<file path="src/rtl/mips_mc_controller_ext_pkg.sv">
`default_nettype none
// +--------------------------------------------------------------------------+
// | Package     : mips_decls_p                                               |
// | Description : Shared declarations for the extended multicycle MIPS       |
// |               controller: opcode/funct encodings, controller states,     |
// |               ALU operation selector and ALU control codes.              |
// | Revision    : 1.0 - initial release                                      |
// +--------------------------------------------------------------------------+
package mips_decls_p;

  typedef logic [5:0] opcode_t;
  typedef logic [5:0] funct_t;

  // Opcodes (instr[31:26])
  localparam opcode_t OP_RTYPE = 6'b000000;
  localparam opcode_t OP_J     = 6'b000010;
  localparam opcode_t OP_BEQ   = 6'b000100;
  localparam opcode_t OP_BNE   = 6'b000101;
  localparam opcode_t OP_ADDI  = 6'b001000;
  localparam opcode_t OP_SLTI  = 6'b001010;
  localparam opcode_t OP_ANDI  = 6'b001100;
  localparam opcode_t OP_ORI   = 6'b001101;
  localparam opcode_t OP_LW    = 6'b100011;
  localparam opcode_t OP_SW    = 6'b101011;

  // R-type function codes (instr[5:0])
  localparam funct_t F_ADD = 6'b100000;
  localparam funct_t F_SUB = 6'b100010;
  localparam funct_t F_AND = 6'b100100;
  localparam funct_t F_OR  = 6'b100101;
  localparam funct_t F_SLT = 6'b101010;

  // Controller states, explicit 4-bit encoding
  typedef enum logic [3:0] {
    S_FETCH   = 4'd0,
    S_DECODE  = 4'd1,
    S_MEMADR  = 4'd2,
    S_MEMRD   = 4'd3,
    S_MEMWB   = 4'd4,
    S_MEMWR   = 4'd5,
    S_RTYPEEX = 4'd6,
    S_RTYPEWB = 4'd7,
    S_BEQEX   = 4'd8,
    S_BNEEX   = 4'd9,
    S_IMMEX   = 4'd10,
    S_IMMWB   = 4'd11,
    S_JEX     = 4'd12,
    S_ILLEGAL = 4'd13
  } ctrl_state_t;

  // ALU operation selector from the main FSM to the ALU decoder
  typedef enum logic [1:0] {
    ALUOP_ADD   = 2'b00,
    ALUOP_SUB   = 2'b01,
    ALUOP_FUNCT = 2'b10,
    ALUOP_OPC   = 2'b11
  } aluop_t;

  // ALU control codes (3 significant bits)
  localparam logic [2:0] ALU_AND = 3'b000;
  localparam logic [2:0] ALU_OR  = 3'b001;
  localparam logic [2:0] ALU_ADD = 3'b010;
  localparam logic [2:0] ALU_SUB = 3'b110;
  localparam logic [2:0] ALU_SLT = 3'b111;

  // True for the R-type function codes the datapath can execute
  function automatic logic is_rtype_funct(input funct_t f);
    return (f == F_ADD) || (f == F_SUB) || (f == F_AND) ||
           (f == F_OR)  || (f == F_SLT);
  endfunction

endpackage
`default_nettype wire

</file>
<file path="src/rtl/mips_mc_controller_ext_aludec.sv">
`default_nettype none
// +--------------------------------------------------------------------------+
// | Module      : aludec_ext                                                 |
// | Description : Combinational ALU decoder. Maps the FSM's aluop (plus      |
// |               funct for R-type, opcode for immediate logic ops) to the   |
// |               ALU control code.                                          |
// | Ports       : aluop_i      - operation selector from the main FSM        |
// |               opcode_i     - instruction opcode (used when aluop = 11)   |
// |               funct_i      - instruction funct  (used when aluop = 10)   |
// |               alucontrol_o - ALU code, upper bits above bit 2 are 0      |
// | Revision    : 1.0 - initial release                                      |
// +--------------------------------------------------------------------------+
module aludec_ext
  import mips_decls_p::*;
#(
  parameter int ALUCTL_W = 3   // must be >= 3
) (
  input  aluop_t                aluop_i,
  input  opcode_t               opcode_i,
  input  funct_t                funct_i,
  output logic [ALUCTL_W-1:0]   alucontrol_o
);

  logic [2:0] w_code;

  always_comb begin
    w_code = ALU_ADD;
    case (aluop_i)
      ALUOP_ADD: w_code = ALU_ADD;
      ALUOP_SUB: w_code = ALU_SUB;
      ALUOP_FUNCT: begin
        case (funct_i)
          F_ADD:   w_code = ALU_ADD;
          F_SUB:   w_code = ALU_SUB;
          F_AND:   w_code = ALU_AND;
          F_OR:    w_code = ALU_OR;
          F_SLT:   w_code = ALU_SLT;
          // Unreachable in practice: unknown functs divert to ILLEGAL
          default: w_code = ALU_ADD;
        endcase
      end
      ALUOP_OPC: begin
        case (opcode_i)
          OP_ANDI: w_code = ALU_AND;
          OP_ORI:  w_code = ALU_OR;
          OP_SLTI: w_code = ALU_SLT;
          default: w_code = ALU_ADD;
        endcase
      end
      default: w_code = ALU_ADD;
    endcase
  end

  // Zero-extend to the configured width
  assign alucontrol_o = ALUCTL_W'(w_code);

endmodule
`default_nettype wire

</file>
<file path="src/rtl/mips_mc_controller_ext.sv">
`default_nettype none
// +--------------------------------------------------------------------------+
// | Module      : mips_mc_controller_ext                                     |
// | Description : Multicycle MIPS control unit. Moore main FSM with memory   |
// |               ready handshake, illegal-instruction detection, BNE and    |
// |               ANDI/ORI/SLTI support, plus the ALU decoder.               |
// | Ports       : clk, reset (async, active-low)                             |
// |               opcode, funct, zero, memready - instruction / status in    |
// |               pcen, memread, memwrite, irwrite, regwrite - enables out   |
// |               alusrca, iord, memtoreg, regdst, zeroext, alusrcb, pcsrc - |
// |               datapath mux selects; alucontrol - ALU code;               |
// |               illegal - one-cycle pulse on an undecodable instruction    |
// | Revision    : 1.0 - initial release                                      |
// +--------------------------------------------------------------------------+
module mips_mc_controller_ext
  import mips_decls_p::*;
#(
  parameter int ALUCTL_W    = 3,
  parameter int EN_BNE      = 1,
  parameter int EN_IMMLOGIC = 1
) (
  input  logic                clk,
  input  logic                reset,
  input  opcode_t             opcode,
  input  funct_t              funct,
  input  logic                zero,
  input  logic                memready,
  output logic                pcen,
  output logic                memread,
  output logic                memwrite,
  output logic                irwrite,
  output logic                regwrite,
  output logic                alusrca,
  output logic                iord,
  output logic                memtoreg,
  output logic                regdst,
  output logic                zeroext,
  output logic [1:0]          alusrcb,
  output logic [1:0]          pcsrc,
  output logic [ALUCTL_W-1:0] alucontrol,
  output logic                illegal
);

  ctrl_state_t state_q, state_d;

  logic   w_memread, w_memwrite, w_irwrite, w_regwrite, w_illegal;
  logic   w_pcwrite, w_branch, w_branchne;
  aluop_t w_aluop;

  // ---------------------------------------------------------------- state
  always_ff @(posedge clk or negedge reset) begin
    if (!reset) state_q <= S_FETCH;
    else        state_q <= state_d;
  end

  // ----------------------------------------------------------- next state
  always_comb begin
    state_d = state_q;
    case (state_q)
      S_FETCH:   if (memready) state_d = S_DECODE;
      S_DECODE: begin
        case (opcode)
          OP_LW, OP_SW: state_d = S_MEMADR;
          OP_RTYPE:     state_d = is_rtype_funct(funct) ? S_RTYPEEX : S_ILLEGAL;
          OP_BEQ:       state_d = S_BEQEX;
          OP_BNE:       state_d = (EN_BNE != 0) ? S_BNEEX : S_ILLEGAL;
          OP_ADDI:      state_d = S_IMMEX;
          OP_ANDI, OP_ORI, OP_SLTI:
                        state_d = (EN_IMMLOGIC != 0) ? S_IMMEX : S_ILLEGAL;
          OP_J:         state_d = S_JEX;
          default:      state_d = S_ILLEGAL;
        endcase
      end
      // Only LW/SW reach MEMADR, so anything but SW is a load
      S_MEMADR:  state_d = (opcode == OP_SW) ? S_MEMWR : S_MEMRD;
      S_MEMRD:   if (memready) state_d = S_MEMWB;
      S_MEMWB:   state_d = S_FETCH;
      S_MEMWR:   if (memready) state_d = S_FETCH;
      S_RTYPEEX: state_d = S_RTYPEWB;
      S_RTYPEWB: state_d = S_FETCH;
      S_BEQEX:   state_d = S_FETCH;
      S_BNEEX:   state_d = S_FETCH;
      S_IMMEX:   state_d = S_IMMWB;
      S_IMMWB:   state_d = S_FETCH;
      S_JEX:     state_d = S_FETCH;
      S_ILLEGAL: state_d = S_FETCH;
      default:   state_d = S_FETCH;
    endcase
  end

  // ------------------------------------------------------- state outputs
  always_comb begin
    w_memread  = 1'b0;
    w_memwrite = 1'b0;
    w_irwrite  = 1'b0;
    w_regwrite = 1'b0;
    w_illegal  = 1'b0;
    w_pcwrite  = 1'b0;
    w_branch   = 1'b0;
    w_branchne = 1'b0;
    w_aluop    = ALUOP_ADD;
    alusrca    = 1'b0;
    iord       = 1'b0;
    memtoreg   = 1'b0;
    regdst     = 1'b0;
    zeroext    = 1'b0;
    alusrcb    = 2'b00;
    pcsrc      = 2'b00;
    case (state_q)
      S_FETCH: begin
        w_memread = 1'b1;
        alusrcb   = 2'b01;
        // IR load and PC+4 commit only when the fetch actually completes
        w_irwrite = memready;
        w_pcwrite = memready;
      end
      S_DECODE:  alusrcb = 2'b11;
      S_MEMADR: begin
        alusrca = 1'b1;
        alusrcb = 2'b10;
      end
      S_MEMRD: begin
        iord      = 1'b1;
        w_memread = 1'b1;
      end
      S_MEMWB: begin
        w_regwrite = 1'b1;
        memtoreg   = 1'b1;
      end
      S_MEMWR: begin
        iord       = 1'b1;
        w_memwrite = 1'b1;
      end
      S_RTYPEEX: begin
        alusrca = 1'b1;
        w_aluop = ALUOP_FUNCT;
      end
      S_RTYPEWB: begin
        w_regwrite = 1'b1;
        regdst     = 1'b1;
      end
      S_BEQEX: begin
        alusrca  = 1'b1;
        w_aluop  = ALUOP_SUB;
        pcsrc    = 2'b01;
        w_branch = 1'b1;
      end
      S_BNEEX: begin
        alusrca    = 1'b1;
        w_aluop    = ALUOP_SUB;
        pcsrc      = 2'b01;
        w_branchne = 1'b1;
      end
      S_IMMEX: begin
        alusrca = 1'b1;
        alusrcb = 2'b10;
        zeroext = (opcode == OP_ANDI) || (opcode == OP_ORI);
        w_aluop = (opcode == OP_ADDI) ? ALUOP_ADD : ALUOP_OPC;
      end
      S_IMMWB:   w_regwrite = 1'b1;
      S_JEX: begin
        pcsrc     = 2'b10;
        w_pcwrite = 1'b1;
      end
      S_ILLEGAL: w_illegal = 1'b1;
      default: ;
    endcase
  end

  // Write enables and requests are gated by reset so that an asynchronous
  // reset kills them immediately, even though FETCH itself requests a read.
  assign memread  = reset & w_memread;
  assign memwrite = reset & w_memwrite;
  assign irwrite  = reset & w_irwrite;
  assign regwrite = reset & w_regwrite;
  assign illegal  = reset & w_illegal;
  assign pcen     = reset & (w_pcwrite | (w_branch & zero) | (w_branchne & ~zero));

  // ---------------------------------------------------------- ALU decoder
  aludec_ext #(
    .ALUCTL_W (ALUCTL_W)
  ) u_aludec (
    .aluop_i      (w_aluop),
    .opcode_i     (opcode),
    .funct_i      (funct),
    .alucontrol_o (alucontrol)
  );

endmodule
`default_nettype wire

</file>
<file path="config.mk">
export PLATFORM = asap7
export DESIGN_NAME = mips_mc_controller_ext
export DESIGN_NICKNAME = d
export VERILOG_FILES = /design/src/rtl/mips_mc_controller_ext_pkg.sv /design/src/rtl/mips_mc_controller_ext_aludec.sv /design/src/rtl/mips_mc_controller_ext.sv
export SDC_FILE = /design/constraint.sdc
export NUM_CORES = 1
export LEC_CHECK = 0
export BUFFER_PORTS_ARGS = -buffer_cell BUFx2_ASAP7_75t_R
export CAP_MARGIN = 20
export CORE_MARGIN = 1.5
export CORE_UTILIZATION = 54
export CORNER = WC
export CTS_CLUSTER_SIZE = 16
export DETAILED_ROUTE_END_ITERATION = 6
export PLACE_DENSITY = 0.95
export SYNTH_ARGS = -nofsm -noshare
export SYNTH_HDL_FRONTEND = slang
export SYNTH_SLANG_ARGS = --single-unit
</file>
<file path="constraint.sdc">
# times in ps, capacitances in fF
create_clock -name clk -period 964 [get_ports clk]
set_input_delay 0 -clock clk [delete_from_list [all_inputs] [get_ports clk]]
set_output_delay 0 -clock clk [all_outputs]
set_load 5 [all_outputs]
</file>
**After elaboration in Yosys (flattened, before gate mapping)**

Cells that the tools add are included.
Widths: inputs -> output; s select.

- Multiplexer cells: 27
- Equal/unequal tests: 33
- Reduce and logical (&&, ||, !) cells: 17
- Bitwise operators: 11

Operators with widths:

| cell | count |
|---|---|
| $eq 6x6->1 const B | 7 |
| $pmux 4 s7 | 1 |
| $eq 4x4->1 const B | 6 |
| $eq 6x4->1 const B | 4 |
| $pmux 3 s4 | 2 |
| $pmux 4 s6 | 1 |
| $eq 4x3->1 const B | 4 |
| $mux 4 | 4 |
| $eq 6x3->1 const B | 2 |
| $mux 1 | 12 |
| $pmux 2 s3 | 2 |
| $reduce_or 2->1 | 5 |
| $pmux 3 s3 | 1 |
| $and 1x1->1 | 8 |
| $eq 4x2->1 const B | 2 |
| $eq 6x2->1 const B | 1 |
| $logic_not 6->1 | 1 |
| $ne 2x2->1 const B | 3 |
| $logic_or 1x1->1 | 5 |
| $reduce_or 5->1 | 1 |
| $eq 2x2->1 const B | 2 |
| $eq 4x1->1 const B | 1 |
| $logic_not 4->1 | 1 |
| $pmux 2 s2 | 1 |
| 10 further kinds | 11 |

- Input port bits: 16
- Bits in registers: 4
- Logic and storage cells: 89
- Output and inout port bits: 18

**Logic depth before layout (Yosys ltp)**

Gate-level depths: netlist of the first run.

- Depth after elaboration: 8
- Mapped depth: 6
- Gate-level depth less buffers: 5

**By module**

Synthesis of the first run repeated with hierarchy kept, for this count alone.

- Cells, all modules: 123
- Area total of the unflattened synthesis: 12.058 um2

By module, submodules not included:

| module | times used | area an instance (um2) | cells each | seq. area each (um2) |
|---|---|---|---|---|
| mips_mc_controller_ext | 1 | 9.929 | 98 | 1.516 |
| aludec_ext | 1 | 2.129 | 25 | 0.000 |

**Worst setup path before layout of the first run**

Ideal clock, no wire load.

- Kind: flip-flop to flip-flop
- From: register state_q[1]
- To: register state_q[2]
- Buffers on the path: 1
- Setup slack: 603.2 ps
- Setup time: 38.9 ps
- Stages on the path, launching flop included: 7
- Data arrival time: 321.9 ps
- Cells stage by stage: DFFASRHQNx1 -> AND3x1 -> BUFx2 -> AND2x2 -> OA211x2 -> AOI21x1 -> AOI22x1

- Word-level cells in the longest chain between the ends: 3
- Elaborated cells on any way between the ends: 12
- Classes of those cells: 9 x eq/ne; 1 x mux; 2 x reduce/logical

Ends and longest elaborated chain:

| element | RTL line | RTL |
|---|---|---|
| from (decl) | mips_mc_controller_ext.sv:44 | `ctrl_state_t state_q, state_d;` |
| from (signal assigned) | mips_mc_controller_ext.sv:53 | `else state_q <= state_d;` |
| $eq 4x2->1 (tied with other cells) | mips_mc_controller_ext.sv:59 | `case (state_q)` |
| $ne 2x2->1 (no line) | n/a |  |
| $reduce_and 3->1 (no line) | n/a |  |

Parallel ways exist; a longest one is shown, timed or not.
A chain may end at the register's enable or synchronous reset.

**Final worst setup path of the first run**

- From: register state_q[1]
- To: output port alucontrol[1]

- Word-level cells in the longest chain between the ends: 5
- Elaborated cells on any way between the ends: 11
- Classes of those cells: 7 x eq/ne; 2 x mux; 2 x reduce/logical

Ends and longest elaborated chain:

| element | RTL line | RTL |
|---|---|---|
| $eq 4x4->1 | mips_mc_controller_ext.sv:109 | `case (state_q)` |
| $reduce_or 2->1 (no line) | n/a |  |
| $pmux 2 s3 (*) | mips_mc_controller_ext.sv:109 |  |
| $eq 2x2->1 (tied with other cells) | mips_mc_controller_ext_aludec.sv:28 | `case (aluop_i)` |
| $pmux 3 s4 (*) | mips_mc_controller_ext_aludec.sv:28 |  |
| to (decl) | mips_mc_controller_ext.sv:40 | `output logic [ALUCTL_W-1:0] alucontrol,` |

Every way passes the cells marked *; elsewhere a longest branch is shown, timed or not.

==> results.yml, run 1 <==
yosys:
  synth_area_per_cell_um2: 0.1024
  yosysUniqueCellTypes: 30
  post-synth-top-count-cell: "INVx1"
  synth.yosys.warnings: 1
  fraction_of_registers_with_async_set_or_reset_after_synthesis_pct: 100.0
  synth.top_cells.by_area: "DFFASRHQNx1 13%, AND3x1 9.1%, AO21x1 7.6%, OR3x1 6.1%, INVx1 5.3%"
  ys.flop_type: "DFFASRHQNx1"
  postSynthCellCount: 112
  synth_seq_area_share_pct: 13.21
  ys_ff_latch: 4
  synth_top_area_share_pct: 13.21
  synthesis.area_um2: 11.47
  yosys.area.top_type: "DFFASRHQNx1"
  post_synth_most_frequent_cells: "14 x INVx1, 12 x AND3x1, 10 x AO21x1"
finish:
  drive_above_1_share_pct: 40.69
  final_cell_area_um2: 14.64
  syn_to_final_growth_pct: 27.58
  largest_register_ffs: 4
  finish.cell_count_without_fillers: 177
  fill_cells: 119
  top_regs: "state_q x4"
  multiInputGateArea_um2: 8.573
  storage_element_area_um2: 1.516
  design.final.nets: 163
  antenna_cells: 0
  largest-register: "state_q"
  layout.core_utilization_pct: 73.82
route:
  routed_wire_length_per_instance_um: 1.542
  route.antenna.remaining_nets: 0
  first_iter_violations: 26
  drt_wl_total_um: 273
  drc: 0
  drt-vias-per-instance: 6.316
  first_pass_iteration_count_of_the_detailed_router: 2
  dr_total_vias: 1118
clocking:
  clk_transition_reported_paths_ps: 15
  clock_tree.buffer_depth: 2
  h-tree-depth: 1
  tritoncts_num_sinks: 4
  tritoncts.num_buffers: 3
  post_cts_resized: 0
  ctsRootBufferMaster: "BUFx2"
  clock_tree_from_tritoncts: "built"
  clock_latency_ps: 51
critical_path:
  path_max_fanout: 15
  r2r_setup_slack_ps: 490
  crit_required_ps: 964
  sort_of_element_at_the_end_of_the_critical_path: "primary output"
  critPathLaunchType: "flip-flop"
  critical_path_class: "reg2out"
  timing.critical_path.arrival_ps: 495
pwr:
  total_power_uw: 66.01
  powerDensity_nw_per_um2: 4509
  vdd_ir_drop_max_mv: 1.677
  power.static_leakage_nw: 165.2
placement:
  dp_cells: 172
  place_congestion: 0.5057
  placedInstanceArea_um2: 14.27
  place.port_buffers: 33
  pre_cts_slack_ps: 494.3
  detailedPlacementHpwl_um: 226.5
sta:
  finClkSkew_ps: 2.240
  timing.setup.tns_ps: 0
  min_period_ps: 495.0
  timing.final.hold_violations: 0
  rsz_0062_raised_after_global_routing: "false"
  hold_slack_ps: 0.6531
  postLayoutSetupSlackWorst_ps: 469.0
  clock.fmax_ghz: 2.020
  final.period_utilization_pct: 51.35
  max_slew_margin_pct: 42.04
  timing.final.max_slew_violations: 0
  max_slew.worst_pin.slew_ps: 185.5
  finalSetupViolCount: 0
global_routing:
  global_route.usage.total_pct: 5.701
  use_m3_pct: 12.65
  m4_layer_usage_reported_by_global_route_pct: 1.059
  grt-ovfl-total: 0
  first_global_vias: 1101
  grt.busiest_layer: "M3"
  globalRoutem2Util_pct: 10.94
  grt_first_pass_wirelength_um: 451
  pin_count_of_the_biggest_net_entering_global_routing: 16
floorplanning:
  num_io_pins: 34
  core_area_um2: 19.83
  num_rows: 16
  die_w_um: 7.609
  start_util_pct: 57.86
  floorplan.die_area_um2: 57.90
  die_boundary_height_um: 7.609
run:
  cap_violations: 0
outcome:
  run_status: "complete, no violations"
worst_hold_path:
  worstHoldPathType: "in2reg"
==> final timing paths <==
| path | start | to | cells past startpoint |
|---|---|---|---|
| setup / recovery | state_q[1] | alucontrol[1] | 6 |
| hold / removal | opcode[4] | state_q[2] | 3 |
| setup reg to reg | state_q[2] | state_q[2] | 5 |
| hold reg to reg | state_q[1] | state_q[1] | 1 |
| max in group asynchronous | reset | state_q[0] | 3 |
| min in group asynchronous | reset | state_q[3] | 3 |
==> what timing repair did <==
action / in CTS / in global routing
setup buffers: 0 / 0
hold buffers: 2 / 0
endpoints found under the hold margin: 4 / 0
setup endpoints to repair: 0 / 0
==> power breakdown <==
group / switching, mW / leakage, nW / total [mW] / internal (mW)
logic: 0.0259 / 153 / 0.0489 / 0.0229
registers: 0.00676 / 8.96 / 0.0131 / 0.00635
clock network: 0.00151 / 2.83 / 0.00394 / 0.00243
==> worst max-delay path: stages, from the launching register on <==
cell         delay [ps]
DFFASRHQNx1         159
INVx1                54
AND4x1               63
AND3x1               54
AND3x1               50
AOI21x1              17
BUFx2                44
==> logic make-up (layout without fill, tap and decap cells) <==
family	Yosys count	after routing	synth area share, %
buffers and inverters	23	53	11.69
adder cells (fa/ha/maj)	1	1	1.144
flip-flops	4	4	13.21
XOR/XNOR	4	4	5.591
other	1	4	0.3812
AND/OR/NAND/NOR	50	50	40.41
AO/OA/AOI/OAI	29	29	27.57
==> area by class of cell <==
class                           count  area share, %
Clock buffer                        3          1.494
Timing Repair Buffer               35          17.43
Sequential cell                     4          10.36
Inverter                           15          4.582
Tap cell                           32          6.375
Tie cell                            4          1.195
Multi-Input combinational cell     84          58.57
==> cells in the final DEF (no fill, tap or decap), types with 3 or more instances in the layout <==
master and instances:
NOR2x1 5, AO21x1 10, AND4x1 4, TIEHIx1 4, DFFASRHQNx1 4, OR3x1 8, OR4x1 3, OA211x2 3
NAND2x1 6, INVx1 14, BUFx2 38, OA21x2 4, AND2x2 6, AND3x1 12, AOI21x1 5
==> metal layers <==
layer  wire [um]  vias up
M1             -      460
M7             0        -
M2            96      582
M4            18       17
M6             0        0
M3           139       59
M5            18        0
No activity file was read; power rests on OpenSTA's default activity.
==> run 2, diff against run 1 <==
ABC_AREA = 1   (was default)
CORE_UTILIZATION = 47   (was 54)
PLACE_DENSITY = 0.87   (was 0.95)
clock period = 411 ps   (was 964 ps; I/O delays follow)
==> run 2 against run 1 <==
Compared with the run above:
- worst hold slack gained 3.6 ps
- sequential share of layout area shrank 2.1 points
- utilization decreased by 6.5 points
- highest routed layer unchanged
- die area is 20% higher
- register-to-register slack lost 480 ps
- critical path depth up 2
- setup slack lost 460 ps
- count of clock-buffer cells in the layout did not move
==> results.yml, run 2 <==
outcome:
  run_status: "complete, no violations"
finish:
  largest-register: "state_q"
  finish.cell_count_without_fillers: 226
  antenna_cells: 0
  top_regs: "state_q x4"
  syn_to_final_growth_pct: 36.16
  final_common_cell: "BUFx2"
  fill_cells: 149
  largest_register_ffs: 4
  design.final.nets: 206
  drive_above_1_share_pct: 40.43
  layout_common_cells: "45 x BUFx2, 23 x NOR2x1, 20 x INVx1, 17 x NAND2x1"
critical_path:
  path_max_fanout: 3
  critical_path_class: "reg2out"
  crit_required_ps: 411
  timing.critical_path.arrival_ps: 404
  critPathLaunchType: "flip-flop"
  sort_of_element_at_the_end_of_the_critical_path: "primary output"
pwr:
  switching_share_pct: 53.99
  power.static_leakage_nw: 220.7
  internal-power_uw: 84.41
  share_comb_of_total_power_pct: 82.7
  vdd_ir_drop_max_mv: 7.096
  clock_network_fraction_of_design_power_pct: 5.0
  power_switching_uw: 99.29
  register_share_of_total_power_pct: 12.3
  powerDensity_nw_per_um2: 10060
route:
  drc: 0
  routed_wire_length_per_instance_um: 1.416
  dr_total_vias: 1279
  route.antenna.remaining_nets: 0
  drt_wl_total_um: 320
  drt-vias-per-instance: 5.659
  first_iter_violations: 13
  first_pass_iteration_count_of_the_detailed_router: 4
sta:
  rsz_0062_raised_after_global_routing: "true"
  postLayoutSetupSlackWorst_ps: 6.733
  max_slew_margin_pct: 71.24
  max_slew.worst_pin.slew_ps: 92.03
  min_period_ps: 404.3
  finClkSkew_ps: 2.800
  finalSetupViolCount: 0
  clock.fmax_ghz: 2.474
  timing.final.hold_violations: 0
  timing.final.max_slew_violations: 0
  final.period_utilization_pct: 98.36
global_routing:
  grt-ovfl-total: 0
  pin_count_of_the_biggest_net_entering_global_routing: 9
  use_m3_pct: 13.21
  first_global_vias: 1283
  global_route.usage.total_pct: 5.518
  grt_first_pass_wirelength_um: 509
  m4_layer_usage_reported_by_global_route_pct: 0.6555
  grt.busiest_layer: "M3"
  globalRoutem2Util_pct: 10.35
clocking:
  tritoncts.num_buffers: 3
  tritoncts_num_sinks: 4
  ctsRootBufferMaster: "BUFx2"
  h-tree-depth: 1
  clk_transition_reported_paths_ps: 16
  clock_tree.buffer_depth: 2
  clock_tree_from_tritoncts: "built"
  clock_latency_ps: 50
placement:
  place.port_buffers: 33
  pre_cts_slack_ps: 23.94
  place_congestion: 0.4744
  dp_cells: 212
  detailedPlacementHpwl_um: 274.2
yosys:
  fraction_of_synthesized_cell_area_in_xor_and_xnor_cells_pct: 0
  synthesis.area_um2: 13.43
  synth_top_area_share_pct: 14.98
  fraction_of_registers_with_async_set_or_reset_after_synthesis_pct: 100.0
  postSynthCellCount: 135
  yosys.area.top_type: "NOR2x1"
  synth_seq_area_share_pct: 11.29
  main_combinational_cell_family_by_area_after_synthesis: "simple AND/OR/NAND/NOR gates"
  synth_simple_gate_area_share_pct: 55.59
  ys_ff_latch: 4
  ys.flop_type: "DFFASRHQNx1"
  post-synth-top-count-cell: "NOR2x1"
  synth.top_cells.by_area: "NOR2x1 15%, DFFASRHQNx1 11%, NAND2x1 11%, INVx1 7.2%, AND3x1 6.5%"
  yosysUniqueCellTypes: 29
  synth_compound_gate_area_share_pct: 19.11
  adder_cell_share_of_the_synthesized_area_pct: 0
  post_synth_most_frequent_cells: "23 x NOR2x1, 22 x INVx1, 17 x NAND2x1"
  synth_area_per_cell_um2: 0.09947
  synth.yosys.warnings: 1
floorplanning:
  core_area_um2: 27.15
  start_util_pct: 49.46
  die_w_um: 8.345
  die_boundary_height_um: 8.345
  num_io_pins: 34
  num_rows: 19
  floorplan.die_area_um2: 69.64
worst_hold_path:
  worstHoldPathType: "in2async"
run:
  cap_violations: 0
[run 2: changes by cell type in the layout (fill, tap and decap cells not counted), sizes merged, moves of 5 or more]
| cell | delta |
|---|---|
| INV | +12 |
| AO21 | -5 |
| NAND2 | +13 |
| OAI21 | +5 |
| NOR2 | +18 |
| BUF | +16 |
[run 2: path summary, 6_finish.rpt]
path	end	startpoint	slack, ps	depth (start not counted)
max	alucontrol[0]	state_q[1]	7	8
min	state_q[1]	reset	4	3
max reg2reg	state_q[2]	state_q[3]	7	8
min reg2reg	state_q[1]	state_q[1]	153	3
max in group asynchronous	state_q[2]	reset	386	3
min in group clk	state_q[0]	memready	11	4
[run 2: cell type report]
type / instances / area [um^2] / area share [%]
timing repair buffer: 51 / 3.849 / 21.05
multi-input combinational: 99 / 10.05 / 54.94
tap: 38 / 1.108 / 6.061
clock buffer: 3 / 0.2187 / 1.196
inverter: 27 / 1.371 / 7.496
sequential: 4 / 1.516 / 8.293
tie: 4 / 0.1750 / 0.9569
[run 2: cell families after synthesis]
kind of cell    Yosys count
compound gates           23
buf+inv                  31
flops                     4
other cells               1
simple gates             76
[run 2: what timing repair did]
action,CTS,global route
hold buffers,2,0
setup buffers,6,3
hold endpoints to repair,4,0
resized for setup,1,9
pin swaps,1,2
endpoints found under the setup margin,3,7
[run 2: metal layers]
| layer | wire length, um | vias to the layer above |
|---|---|---|
| M1 | - | 536 |
| M2 | 104 | 629 |
| M3 | 174 | 95 |
| M4 | 29 | 19 |
| M5 | 12 | 0 |
| M6 | 0 | 0 |
| M7 | 0 | - |
[run 2: worst max-delay path, stage by stage (launching register included)]
cell,delay [ps]
DFFASRHQNx1,104
INVx3,24
NAND2x2,15
OR3x1,51
AO21x1,48
AND2x2,37
OAI21x1,19
NOR2x1,18
BUFx3,37
[run 2: through the flow]
step	total power, mW	area (um^2)	hold WS [ps]	util (%)	setup TNS, ps
after floorplan	0.1338	13.56	-28.25	-	0
after global placement	0.1587	17.09	2.611	62.94	0
after detailed placement	0.1610	17.09	2.699	62.94	0
after CTS	0.1772	17.93	4.108	66.06	0
after global routing	0.1900	18.28	4.060	67.35	-5.907
final	0.1839	18.28	4.277	67.35	0
[run 2: power groups by stage]
| stage | Clock (mW) | Combinational [mW] | Sequential [mW] |
|---|---|---|---|
| floorplan | 0 | 0.110 | 0.0240 |
| global placement | 0 | 0.134 | 0.0242 |
| detailed placement | 0 | 0.137 | 0.0244 |
| CTS | 0.00925 | 0.146 | 0.0221 |
| global route | 0.0100 | 0.157 | 0.0230 |
| finish | 0.00924 | 0.152 | 0.0226 |
==> run 3, diff against run 2 <==
CORE_UTILIZATION = 35   (was 47)
PLACE_DENSITY = 0.71   (was 0.87)
==> run 3 against run 2 <==
Compared with the run above:
- sequential cell count stayed put
- clock skew is 0.93 ps lower
- largest cell class unchanged
- routed wire length stayed put
- first-iteration DRC count is 15% lower
- largest power group unchanged
- sequential share of layout area is 0.16 points lower
- utilization is 16 points lower
- register-to-register slack better by 5 ps
- global-route usage is 0.76 points lower
==> results.yml, run 3 (synthesis gave the netlist of run 2 again) <==
outcome:
  run_status: "complete, no violations"
route:
  first_pass_iteration_count_of_the_detailed_router: 2
  first_iter_violations: 11
  route.antenna.remaining_nets: 0
  drt-vias-per-instance: 5.370
  dr_total_vias: 1262
  drt_wl_total_um: 320
  routed_wire_length_per_instance_um: 1.362
  drc: 0
critical_path:
  timing.critical_path.arrival_ps: 403
  crit_path_top_delay_cell: "DFFASRHQNx1"
  crit_family: "simple AND/OR/NAND/NOR gates"
  crit_chain: "INVx3 > NAND2x2 > OR3x1 > AO21x1 > AND2x2 > OAI21x1 > NOR2x1 > BUFx3"
  startpoint: "state_q[1]"
  r2r_start: "state_q[3]"
  buffering_stage_count_on_the_worst_path_with_inverters_included: 2
  critPathLaunchType: "flip-flop"
  sort_of_element_at_the_end_of_the_critical_path: "primary output"
  crit_required_ps: 411
  path_max_fanout: 3
  worst_path_largest_cell_delay_ps: 105
  critical_path_class: "reg2out"
finish:
  largest-register: "state_q"
  top_regs: "state_q x4"
  layout_common_cells: "49 x BUFx2, 23 x NOR2x1, 21 x INVx1, 17 x NAND2x1, 10 x AND3x1"
  largest_register_ffs: 4
  design.final.nets: 209
  syn_to_final_growth_pct: 38.76
  final_common_cell: "BUFx2"
  drive_above_1_share_pct: 40.31
  antenna_cells: 0
  layout.core_utilization_pct: 50.96
sta:
  finClkSkew_ps: 1.872
  rsz_0062_raised_after_global_routing: "true"
  timing.final.max_slew_violations: 0
  finalSetupViolCount: 0
  clock.fmax_ghz: 2.481
  timing.setup.tns_ps: 0
  max_slew_margin_pct: 72.53
  final.period_utilization_pct: 98.06
  timing.final.hold_violations: 0
  max_slew.worst_pin.slew_ps: 87.92
  min_period_ps: 403.0
floorplanning:
  num_io_pins: 34
  start_util_pct: 36.72
  core_area_um2: 36.57
  floorplan.die_area_um2: 84.53
  die_w_um: 9.194
  num_rows: 22
  die_boundary_height_um: 9.194
clocking:
  tritoncts_num_sinks: 4
  tritoncts.num_buffers: 3
  h-tree-depth: 1
  clock_tree.buffer_depth: 2
  clock_latency_ps: 51
  clk_transition_reported_paths_ps: 15
  clock_tree_from_tritoncts: "built"
  ctsRootBufferMaster: "BUFx2"
global_routing:
  global_route.usage.total_pct: 4.757
  grt-ovfl-total: 0
  pin_count_of_the_biggest_net_entering_global_routing: 9
  first_global_vias: 1263
  grt_first_pass_wirelength_um: 532
run:
  cap_violations: 0
placement:
  detailedPlacementHpwl_um: 264
  place.port_buffers: 33
  place_congestion: 0.5053
worst_hold_path:
  worstHoldPathType: "in2async"
pwr:
  powerDensity_nw_per_um2: 10020
  total_power_uw: 186.7
  power.static_leakage_nw: 223.6
  vdd_ir_drop_max_mv: 2.312
-- run 3: changes by cell type in the layout (fill, tap and decap cells not counted) --
cell,delta
AND3x1,+1
AND3x2,-1
BUFx2,+4
BUFx3,-1
INVx1,+1
INVx2,-1
-- run 3: worst paths after layout --
check	end	cells past startpoint	slack, ps
hold reg to reg	state_q[1]	3	155
min in group clk	state_q[0]	4	11
max in group asynchronous	state_q[0]	3	387
setup / recovery	alucontrol[0]	8	8
hold / removal	state_q[2]	3	5
setup reg to reg	state_q[1]	7	12
-- run 3: routing by layer --
metal,wire length (um),GRT usage (%),part of all wire [%],vias to the layer above
M7,0,0,0,-
M6,0,0,0,0
M5,17,2.447,5.3,0
M4,30,1.889,9.4,15
M3,152,9.279,48,61
M2,120,9.623,38,644
M1,-,-,-,542
-- run 3: layout make-up --
type / count / area (um^2)
clock buffer: 3 / 0.2187
sequential: 4 / 1.516
fill: 214 / 17.93
tie: 4 / 0.1750
multi-input combinational: 99 / 10.03
timing repair buffer: 54 / 4.053
tap: 44 / 1.283
inverter: 27 / 1.356
-- run 3: worst register-to-register path, stage by stage, from the launching register on --
cell and delay (ps):
DFFASRHQNx1 113, BUFx3 48, AND2x4 33, INVx4 16, AO21x2 44, AOI21x1 48
NOR2x1 38, AOI22x1 25
-- run 3: metrics by stage --
| stage | hold slack (ps) | cell area (um^2) | setup slack, ps | std cells |
|---|---|---|---|---|
| CTS | 4.860 | 18.27 | 0.3366 | 231 |
| finish | 5.169 | 18.63 | 7.956 | 235 |
| floorplan | -28.25 | 13.56 | 24.98 | 138 |
| detailed placement | 3.194 | 17.34 | 22.14 | 219 |
| global route | 6.685 | 18.63 | -8.179 | 235 |
| global placement | 3.260 | 17.34 | 29.41 | 219 |
-- run 3: report_power, final --
part / switching [mW] / internal [mW] / leakage (nW)
logic: 0.0898 / 0.0653 / 212
clock network: 0.00371 / 0.00571 / 2.83
registers: 0.00647 / 0.0156 / 8.85
-- run 3: repair_timing --
action,CTS,global route
setup buffers,7,4
gates cloned,0,0
pin swaps,1,2
setup endpoints to repair,5,6
hold buffers,2,0
resized for setup,1,5
hold endpoints to repair,4,0
